### src/rtl/ld_pkg.sv
// ld_pkg: shared state, beat index and width constants for ld_result_reader
package ld_pkg;
  typedef enum logic {IDLE, SEND} state_t;
  localparam logic [2:0] IDX_FGT = 3'd0;
  localparam logic [2:0] IDX_FRT = 3'd1;
  localparam logic [2:0] IDX_FGC = 3'd2;
  localparam logic [2:0] IDX_FRC = 3'd3;
  localparam logic [2:0] IDX_FLG = 3'd4;
  localparam int NUM_BEATS = 5;
  localparam int LD_DATA_W = 5;
endpackage

### src/rtl/ld_beat_mux.sv
// ld_beat_mux: selects the snapshot word for the current beat and its even parity
module ld_beat_mux
  import ld_pkg::*;
#(
  parameter int DATA_W = LD_DATA_W
) (
  input  logic [2:0]        idx,
  input  logic [DATA_W-1:0] fgt,
  input  logic [DATA_W-1:0] frt,
  input  logic [DATA_W-1:0] fgc,
  input  logic [DATA_W-1:0] frc,
  input  logic              fgp,
  input  logic              frp,
  output logic [DATA_W-1:0] data,
  output logic              par
);
  always_comb begin
    data = idx == IDX_FGT ? fgt :
           idx == IDX_FRT ? frt :
           idx == IDX_FGC ? fgc :
           idx == IDX_FRC ? frc : {{(DATA_W-2){1'b0}}, frp, fgp};
    par = ^data;
  end
endmodule

### src/rtl/ld_result_reader.sv
// ld_result_reader: snapshots core results and streams them as a 5-beat valid/ready frame
// LD_READER_FRMCNT_EN enables the completed-frame counter on frame_cnt
module ld_result_reader
  import ld_pkg::*;
#(
  parameter int DATA_W = LD_DATA_W,
  parameter int CNT_W  = 8
) (
  input  logic              clk,
  input  logic              rst_n,
  input  logic              cap,
  input  logic [DATA_W-1:0] fgt,
  input  logic [DATA_W-1:0] frt,
  input  logic [DATA_W-1:0] fgc,
  input  logic [DATA_W-1:0] frc,
  input  logic              fgp,
  input  logic              frp,
  input  logic              out_ready,
  output logic              out_valid,
  output logic [DATA_W-1:0] out_data,
  output logic [2:0]        out_idx,
  output logic              out_par,
  output logic              out_last,
  output logic              busy,
  output logic              overrun,
  input  logic              clr_ovr,
  output logic [CNT_W-1:0]  frame_cnt
);
  state_t state, state_nx;
  logic [2:0] idx, idx_nx;
  logic [DATA_W-1:0] s_fgt, s_frt, s_fgc, s_frc;
  logic s_fgp, s_frp;
  logic load, xfer, done, set_ovr;
  assign out_valid = state == SEND;
  assign busy      = out_valid;
  assign out_idx   = idx;
  assign out_last  = idx == IDX_FLG;
  assign xfer      = out_valid & out_ready;
  assign done      = xfer & (idx == 3'(NUM_BEATS - 1));
  assign set_ovr   = busy & cap & ~done;
  // a capture on the final transfer edge reloads without a bubble
  always_comb begin
    load     = state == IDLE ? cap : done & cap;
    state_nx = state == IDLE ? (cap ? SEND : IDLE) : (done & ~cap ? IDLE : SEND);
    idx_nx   = (load | done) ? 3'd0 : xfer ? idx + 3'd1 : idx;
  end
  always_ff @(posedge clk) begin
    if (!rst_n) begin
      state   <= IDLE;
      idx     <= '0;
      overrun <= 1'b0;
      s_fgt   <= '0;
      s_frt   <= '0;
      s_fgc   <= '0;
      s_frc   <= '0;
      s_fgp   <= 1'b0;
      s_frp   <= 1'b0;
    end else begin
      state   <= state_nx;
      idx     <= idx_nx;
      overrun <= set_ovr | (overrun & ~clr_ovr);
      if (load) begin
        s_fgt <= fgt;
        s_frt <= frt;
        s_fgc <= fgc;
        s_frc <= frc;
        s_fgp <= fgp;
        s_frp <= frp;
      end
    end
  end
`ifdef LD_READER_FRMCNT_EN
  always_ff @(posedge clk) begin
    if (!rst_n) frame_cnt <= '0;
    else if (done) frame_cnt <= frame_cnt + 1'b1;
  end
`else
  assign frame_cnt = '0;
`endif
  ld_beat_mux #(.DATA_W(DATA_W)) u_mux (
    .idx (idx),
    .fgt (s_fgt),
    .frt (s_frt),
    .fgc (s_fgc),
    .frc (s_frc),
    .fgp (s_fgp),
    .frp (s_frp),
    .data(out_data),
    .par (out_par)
  );
endmodule

### config.mk
export PLATFORM = ihp-sg13g2
export DESIGN_NAME = ld_result_reader
export DESIGN_NICKNAME = d
export VERILOG_FILES = /design/src/rtl/ld_pkg.sv /design/src/rtl/ld_beat_mux.sv /design/src/rtl/ld_result_reader.sv
export SDC_FILE = /design/constraint.sdc
export NUM_CORES = 1
export LEC_CHECK = 0
export BUFFER_PORTS_ARGS = -buffer_cell sg13g2_buf_1
export CAP_MARGIN = 0
export CORE_UTILIZATION = 45
export DETAILED_ROUTE_END_ITERATION = 8
export PLACE_DENSITY_LB_ADDON = 0.08
export SYNTH_ARGS = -nofsm -noshare
export SYNTH_HDL_FRONTEND = slang
export SYNTH_HIERARCHICAL = 1
export SYNTH_SLANG_ARGS = --single-unit
### constraint.sdc
create_clock -name clk -period 2.3 [get_ports clk]
set_input_delay 0.23 -clock clk [delete_from_list [all_inputs] [get_ports clk]]
set_output_delay 0.23 -clock clk [all_outputs]
set_load 0.01 [all_outputs]
==> results of run 1 <==
Yosys cell counts:
cell type  count  area, um^2
dfrbpq_1      27        1320
nand2_1        1        7.26
a22oi_1        2        21.7
xnor2_1        4        58.1
nand2b_1       2        18.1
nand2b_2       1        14.5
a21o_1         1        12.7
mux2_1         3        54.4
xor2_1         1        14.5
a21oi_2        1        14.5
inv_1          7        38.1
buf_16         1        45.4
mux4_1         5         191
tielo          1        7.26
buf_4          2        29.0
and2_1         1        9.07
tiehi          1        7.26
o21ai_1       27         245
buf_1         13        94.3
a21oi_1       22         200
nand3_1       23         209
nor2_1         5        36.3
nor2b_2        4        50.8
buf_8          6         142
critical path: cells and delay by family, from the launching register on:
| family | cells | cell delay [ns] |
|---|---|---|
| flip-flops | 1 | 0.29 |
| multiplexers | 2 | 0.42 |
| buffers and inverters | 2 | 0.34 |
| XOR/XNOR | 2 | 0.22 |
final cells by class:
cell class	instances	share of cell area, %
clock inverters	1	0.167
clock buffers	5	2.22
flip-flops and latches	27	40.5
inverters	7	1.17
tie cells	35	7.79
multi-input cells	103	35.4
repair buffers	57	12.7
power by group through the flow:
stage | sequential [mW] | combinational, mW | clock, mW
after floorplan | 0.677 | 0.0854 | 0
after global placement | 0.680 | 0.0988 | 0
after detailed placement | 0.680 | 0.101 | 0
after CTS | 0.671 | 0.102 | 0.187
after global routing | 0.672 | 0.116 | 0.206
final | 0.671 | 0.102 | 0.182
cell families (layout without fill, tap and decap cells):
logic type | after synthesis | in the layout
flip-flops | 27 | 27
AND/OR/NAND/NOR | 37 | 37
other | 2 | 35
AO/OA/AOI/OAI | 53 | 53
XOR/XNOR | 5 | 5
multiplexers | 8 | 8
buffers and inverters | 29 | 70
worst paths after layout:
kind | endpoint | slack, ns | cells after the start
hold / removal | s_fgc[2] | 0.20 | 3
hold reg to reg | s_fgt[3] | 0.31 | 2
setup / recovery | out_par | 0.61 | 6
setup reg to reg | s_frt[2] | 0.94 | 7
flip-flops by register name (all words and copies together) (netlist names):
signal,flops
busy,1
s_fgc,5
out_idx,3
s_frc,5
s_fgt,5
s_frp,1
s_fgp,1
overrun,1
s_frt,5
per-layer routing:
| metal | vias up | wire (um) |
|---|---|---|
| Metal5 | - | 0 |
| Metal4 | 0 | 78 |
| Metal3 | 20 | 2450 |
| Metal2 | 560 | 2970 |
| Metal1 | 701 | - |
==> impl_results.md, run 1 <==
* Fraction of layout cells with a size suffix above 1 at 4.68%
* Psw at 170 uW
* Simple-gate portion of the synthesized area at 12.1%
* Routing usage on Metal4 at 0%
* GRT busiest layer: Metal2
* Ant diodes at 0
* Port Buf Inserts at 39
* Post-route ant nets at 0
* # clock sinks at 27
* Largest net degree at the start of global routing at 9
* Worst Clk Skew at 0.00294 ns
* Global placement routability congestion at 0.501
* CP cell instances: buf_1, mux4_1, mux2_1, xnor2_1, xnor2_1, buf_1
* Post-DP HPWL at 4560 um
* Max-fanout violation count at 0
* Worst Setup Slack, final at 0.610 ns
* Main combinational cell family by area after synthesis: compound AO/OA/AOI/OAI gates
* Crit-path slowest cell: dfrbpq_1
* Die H at 114 um
* Leak pwr at 177 nW
* Tapcells at 0
* I/O pin count at 48
* CP endpoint kind: output pin
* Post-synthesis compound-gate area fraction at 17.4%
* Hold_buf cts at 0
* Placed cells at 229
* Slew Viols, Final at 0
* Critical path origin: out_idx[0]
* Clock power frac at 19.1%
* Max-slew headroom at 91.2%
* Setup bufs post-CTS at 0
* Gate power share at 10.7%
* Hold_sp: fgc[2]
* Initial detailed-routing violation count at 49
* Synthesized instance count at 161
* Metal3 Usage GRT at 9.82%
* Starting Density at 47.5%
* Setup TNS Final at 0 ns
* P_int at 785 uW
* Most frequent cells in the layout: buf_1, o21ai_1, dfrbpq_1, tiehi, nand3_1
* Post-route DRC at 0
* Core area at 5990 um^2
* WL per Instance at 23.4 um
* Power density over the cells at 293 nW/um^2
* Final hold vios at 0
* Post-Syn Area at 2840 um^2
* Area growth syn-to-layout at 14.8%
* Mux share of post-synthesis cell area at 8.62%
* Worst EP required at 2.07 ns
* Max Fanout on Critical Path at 8
* Distinct cells, synth at 24
* Max-cap violations at 0
* Worst Path Arrival at 1.46 ns
* Vias per cell at 5.45
* Final period util at 73.5%
* RSZ-0062 raised after global routing: no
* Site Rows at 20
* Grt ovf at 0
* Detailed Route WL at 5510 um
* Register Area at 1320 um^2
* Synth Warn # at 4
* Die area at 13100 um^2
* Clock Tree Root: buf_4
* Final nets at 263
* Syn Area/Cell at 17.6 um^2
* Vias in the first global route at 1398
* Multi-input combinational cell area at 1160 um^2
* CTS Buffer Depth at 2
* Cell Area, Placed at 3180 um^2
* Worst slew pin tran at 0.221 ns
* Pwr Total at 955 uW
* Origin of the critical flop-to-flop path: out_idx[0]
* Clock buffers created by TritonCTS at 5
* Resized cells post-CTS at 0
* Register area share after synthesis at 46.6%
* Commonest non-fill, non-tap cell in the layout: buf_1
* Outcome: finished clean
* Final setup viols at 0
* DRT Pass-1 Iters at 4
* XOR/XNOR Fraction of Synth Area at 2.55%
* Crit Path Class: register to output pin
* H-tree depth at 2
* Overall routing resource usage at 6.04%
* Non-Filler Instances at 235
* Fin util at 54.5%
* Delay of the slowest critical-path stage at 0.29 ns
* Worst Hold Class: primary input to register
* Post-route design area at 3260 um^2
* CTS tree: built
* Initial antenna violation count at 0
* Switching share of power at 17.8%
* Dpl ws at 0.806 ns
* Seq pwr share at 70.2%
* Vias at 1281
* Minimum clock period at 1.69 ns
* Seq cells post-synth at 27
* Peak supply drop at 0.00128 V
* First-pass GRT wire length at 8740 um
* Clk pin slew, worst setup/hold paths at 0.05 ns
* Fmax achieved at 0.592 GHz
* CP Launch Type: register
* Fill count at 371
* Hold slack at 0.197 ns
* Metal2 Usage GRT at 14.9%
* Die Wd at 114 um
* Worst-Skew Late Latency at 0.20 ns
Note: power is estimated with default switching activity, not from simulation.
==> run 2, diff against run 1 <==
- clock period: 2.3 -> 1.72 ns (I/O delays scaled with it)
==> run 2 against run 1 <==
  * Global-route usage grew 0.12 points
  * Worst hold slack lost 0.060 ns
  * Largest power group unchanged
  * Setup slack lost 0.42 ns
  * Highest routed layer unchanged
==> impl_results.md, run 2 (synthesis gave the netlist of run 1 again) <==
* Outcome: finished clean
* Largest net degree at the start of global routing at 9
* Die Wd at 114 um
* Global placement routability congestion at 0.501
* Post-DP HPWL at 4540 um
* Fin util at 54.5%
* Peak supply drop at 0.00209 V
* Worst slew pin tran at 0.244 ns
* Max-slew headroom at 90.3%
* Worst EP required at 1.55 ns
* Delay of the slowest critical-path stage at 0.34 ns
* Worst Clk Skew at 0.00414 ns
* Power density over the cells at 392 nW/um^2
* Vias in the first global route at 1383
* Placed cells at 229
* Overall routing resource usage at 6.16%
* First-pass GRT wire length at 8700 um
* Minimum clock period at 1.53 ns
* Vias at 1255
* Max Fanout on Critical Path at 6
* Port Buf Inserts at 39
* Detailed Route WL at 5500 um
* Switching share of power at 17.9%
* Final setup viols at 0
* Clock Tree Root: buf_4
* Non-Filler Instances at 235
* Setup TNS Final at 0 ns
* Initial antenna violation count at 0
* Clk pin slew, worst setup/hold paths at 0.05 ns
* R2R Setup Slk at 0.40 ns
* Setup bufs post-CTS at 0
* Worst-Skew Late Latency at 0.20 ns
* Resized cells post-CTS at 0
* Delay-heaviest family, CP: flip-flops
* Hold_buf cts at 0
* Core area at 5990 um^2
* Most frequent cells in the layout: buf_1, o21ai_1, dfrbpq_1, tiehi, nand3_1
* Gate power share at 10.7%
* H-tree depth at 2
* Crit Path Class: register to output pin
* CP Launch Type: register
* Worst Hold Class: primary input to register
* Commonest non-fill, non-tap cell in the layout: buf_1
* Leak pwr at 178 nW
* Fill count at 360
* Max-fanout violation count at 0
* Most frequent CP cell: xnor2_1
* Post-route DRC at 0
* Die area at 13100 um^2
* Register Area at 1320 um^2
* CP cell instances: mux4_1, nor2b_2, xnor2_1, xor2_1, xnor2_1, buf_1
* # clock sinks at 27
* Max-cap violations at 0
* DRT Pass-1 Iters at 4
* Vias per cell at 5.34
* Starting Density at 47.5%
* Critical path buffer and inverter count at 1
* Worst Path Arrival at 1.36 ns
* I/O pin count at 48
* WL per Instance at 23.4 um
* Worst Setup Slack, final at 0.193 ns
* Multi-input combinational cell area at 1160 um^2
* Ant diodes at 0
* Grt ovf at 0
* Fmax achieved at 0.655 GHz
* Cell Area, Placed at 3180 um^2
* CTS Buffer Depth at 2
* Clock buffers created by TritonCTS at 5
* Area growth syn-to-layout at 14.8%
* P_int at 1.05 mW
* CTS tree: built
* Site Rows at 20
* Final hold vios at 0
* Slew Viols, Final at 0
* RSZ-0062 raised after global routing: no
* Tapcells at 0
* Crit-path slowest cell: dfrbpq_1
* Seq pwr share at 70.2%
* Final period util at 88.8%
* Dpl ws at 0.407 ns
* CP endpoint kind: output pin
* Post-route ant nets at 0
* Final nets at 263
* Initial detailed-routing violation count at 37
* Clock power frac at 19.1%
* Die H at 114 um
* Psw at 229 uW
* Post-route design area at 3260 um^2
* Fraction of layout cells with a size suffix above 1 at 4.68%
[run 2: per-stage QoR]
stage	hold WS, ns	power [mW]
finish	0.137	1.28
CTS	0.131	1.28
detailed placement	0.305	1.04
floorplan	0.257	1.02
global placement	0.297	1.04
global route	0.140	1.33
[run 2: final cells by class]
class	instances	area share, %
Clock inverter	1	0.167
Multi-Input combinational cell	103	35.4
Timing Repair Buffer	57	12.7
Inverter	7	1.17
Sequential cell	27	40.5
Clock buffer	5	2.22
Tie cell	35	7.79
[run 2: per-layer routing]
layer   up-vias  part of all wire [%]  wire [um]  GRT usage [%]
Metal2      547                    55       3000           15.7
Metal4        0                  0.98         54              0
Metal5        -                     0          0              0
Metal1      700                     -          -              -
Metal3        8                    44       2440           9.63
[run 2: path summary, 6_finish.rpt]
| path | start | cells after the start | to |
|---|---|---|---|
| hold / removal | fgt[0] | 3 | s_fgt[0] |
| setup reg to reg | out_idx[0] | 6 | s_frt[1] |
| hold reg to reg | s_frp | 2 | s_frp |
| setup / recovery | out_idx[0] | 6 | out_par |
[run 2: worst min-delay path: stages]
cell and delay, ns:
buf_1 0.05, nand3_1 0.03, a21oi_1 0.05
[run 2: power by group through the flow]
| stage | registers (mW) | clock network [mW] | logic [mW] |
|---|---|---|---|
| CTS | 0.898 | 0.250 | 0.136 |
| floorplan | 0.905 | 0 | 0.114 |
| global route | 0.899 | 0.273 | 0.154 |
| detailed placement | 0.910 | 0 | 0.135 |
| global placement | 0.909 | 0 | 0.133 |
| finish | 0.898 | 0.244 | 0.136 |
==> run 3, diff against run 2 <==
- ABC_AREA: unset -> 1
==> run 3 against run 2 <==
  * Die area increased by 14%
  * Critical path type unchanged
  * Sequential cell count stayed put
  * Synthesized area is 20% higher
  * Clock power hardly changed
  * Largest power group unchanged
  * Critical endpoint unchanged
  * Maximum frequency shrank 1.4%
==> impl_results.md, run 3 <==
* Gate power share at 15.9%
* Largest net degree at the start of global routing at 9
* R2r endpoint: out_idx[1]
* Post-Syn Area at 3420 um^2
* Worst setup path endpoint: out_par
* Detailed Route WL at 6040 um
* Top-area cell type share of the netlist area at 38.7%
* Placed cells at 333
* Final setup viols at 0
* Metal2 Usage GRT at 13.6%
* Initial detailed-routing violation count at 66
* WL per Instance at 17.8 um
* Top cells by area, synth: dfrbpq_1, nand2_1, nand3_1
* Die Wd at 122 um
* Power density over the cells at 347 nW/um^2
* Grt ovf at 0
* Worst Path Arrival at 1.38 ns
* First-pass GRT wire length at 9750 um
* Top-count cell post-synth: nand2_1
* Post-synthesis compound-gate area fraction at 2.39%
* Crit-path slowest cell: dfrbpq_1
* Mux share of post-synthesis cell area at 0%
* CP cell instances: buf_1, nor2_2, nand3_1, nand2_1, nor2_2, xnor2_1, nand2_1, nand2_1, nand2_1, nand2_1, buf_1
* P_int at 1.11 mW
* Seq cells post-synth at 27
* Core area at 7220 um^2
* Register area share after synthesis at 38.7%
* RSZ-0062 raised after global routing: no
* Clk pin slew, worst setup/hold paths at 0.05 ns
* Vias at 1609
* Distinct cells, synth at 21
* Synth Warn # at 4
* Post-route DRC at 0
* Die area at 14900 um^2
* DRT Pass-1 Iters at 4
* Max-cap violations at 0
* Simple-gate portion of the synthesized area at 44.0%
* GRT busiest layer: Metal2
* Slew Viols, Final at 0
* Yosys top cell by area: dfrbpq_1
* H-tree depth at 2
* Max Fanout on Critical Path at 6
* Critical path depth at 11
* Leak pwr at 212 nW
* Final nets at 368
* # clock sinks at 27
* Top FF cell, synth: dfrbpq_1
* CP Launch Type: register
* CTS Buffer Depth at 2
* Syn Area/Cell at 12.9 um^2
* R2R Setup Slk at 0.37 ns
* XOR/XNOR Fraction of Synth Area at 2.55%
* Clock power frac at 17.7%
* Post-synth top cells: nand2_1, inv_1, nand3_1, nor2b_1, dfrbpq_1
* Critical path origin: out_idx[2]
* Worst-Skew Late Latency at 0.19 ns
* Synthesized instance count at 265
* Critical path buffer and inverter count at 2
* Max-slew headroom at 89.7%
* Origin of the critical flop-to-flop path: out_idx[1]
* Main combinational cell family by area after synthesis: simple AND/OR/NAND/NOR gates
* Hold depth at 3
* Post-DP HPWL at 5010 um
* Crit Path Class: register to output pin
* Non-Filler Instances at 340
* Outcome: finished clean
* Fraction of layout cells with a size suffix above 1 at 12.6%
* Fin util at 54.8%
* Area growth syn-to-layout at 15.7%
* Starting Density at 47.4%
* CTS tree: built
* CP endpoint kind: output pin
* Switching share of power at 19.1%
* Vias per cell at 4.73
* Port Buf Inserts at 39
* Most frequent CP cell: nand2_1
* Delay-heaviest family, CP: simple AND/OR/NAND/NOR gates
* Worst Hold Class: primary input to register
* Vias in the first global route at 1675
* Metal3 Usage GRT at 10.0%
* Max-fanout violation count at 0
* Fmax achieved at 0.646 GHz
* Final period util at 90.0%
* Most frequent cells in the layout: nand2_1, buf_1, inv_1, nand3_1, nor2b_1
* Commonest non-fill, non-tap cell in the layout: nand2_1
* Worst EP required at 1.55 ns
* Worst Clk Skew at 0.00523 ns
* Delay of the slowest critical-path stage at 0.25 ns
* Psw at 262 uW
* Cell Area, Placed at 3860 um^2
* Worst Setup Slack, final at 0.171 ns
* Peak supply drop at 0.00455 V
* Initial antenna violation count at 0
* Tapcells at 0
* Die H at 122 um
* Dpl ws at 0.291 ns
* Ant diodes at 0
* Clock Tree Root: buf_4
* Site Rows at 22
* Post-route design area at 3960 um^2
* Overall routing resource usage at 5.80%
* I/O pin count at 48
* Seq pwr share at 66.4%
* Routing usage on Metal4 at 0%
* Worst-case reg-to-reg path depth at 8
* Clock buffers created by TritonCTS at 5
* Final hold vios at 0
* Minimum clock period at 1.55 ns
* Setup TNS Final at 0 ns
* Global placement routability congestion at 0.487
* Worst slew pin tran at 0.257 ns
* Post-route ant nets at 0
run 3: changes by cell type in the layout (fill, tap and decap cells not counted), moves of 5 or more:
| cell | delta |
|---|---|
| nand2_1 | +55 |
| inv_1 | +31 |
| nor2b_1 | +28 |
| o21ai_1 | -24 |
| nand2b_2 | +18 |
| a21oi_1 | -16 |
| nand3_1 | +9 |
| nand2_2 | +7 |
| mux4_1 | -5 |
run 3: per-layer routing:
| layer | vias to the layer above | routed length, um |
|---|---|---|
| Metal1 | 926 | - |
| Metal2 | 670 | 3130 |
| Metal3 | 13 | 2870 |
| Metal4 | 0 | 43 |
| Metal5 | - | 0 |
run 3: worst min path at each step:
stage                 start        to  slack [ns]
finish                rst_n  s_frc[0]        0.16
global route          rst_n  s_frc[0]        0.17
CTS                   rst_n  s_frc[0]        0.16
detailed placement  overrun   overrun        0.30
global placement    overrun   overrun        0.29
floorplan             rst_n  s_fgt[0]        0.26
run 3: cell families after synthesis:
logic type / Yosys count
other cells: 2
buf+inv: 59
simple gates: 162
flops: 27
compound gates: 9
xor+xnor: 6
run 3: power by group through the flow:
stage	Clock, mW	Combinational, mW	Sequential, mW
global placement	0	0.217	0.924
CTS	0.251	0.220	0.913
detailed placement	0	0.219	0.924
floorplan	0	0.177	0.918
global route	0.270	0.247	0.916
finish	0.243	0.219	0.913
run 3: tightest hold or removal path, stage by stage:
cell and delay (ns):
buf_1 0.08, nand2_1 0.05, nor2b_1 0.03
run 3: final cells by class:
cell class | instances | area [um^2]
clock buffers | 5 | 72.6
clock inverters | 1 | 5.44
fillers | 464 | 3270
inverters | 40 | 221
multi-input cells | 177 | 1670
flip-flops and latches | 27 | 1320
tie cells | 35 | 254
repair buffers | 55 | 408
run 3: per-stage QoR:
step | hold WS (ns) | power (mW)
after floorplan | 0.258 | 1.09
after global placement | 0.290 | 1.14
after detailed placement | 0.296 | 1.14
after CTS | 0.160 | 1.38
after global routing | 0.171 | 1.43
final | 0.162 | 1.38
run 3: timing repair:
action	4_1_cts	5_1_grt
endpoints found under the setup margin	0	1
resized for setup	0	2
hold buffers	0	0
setup buffers	0	1
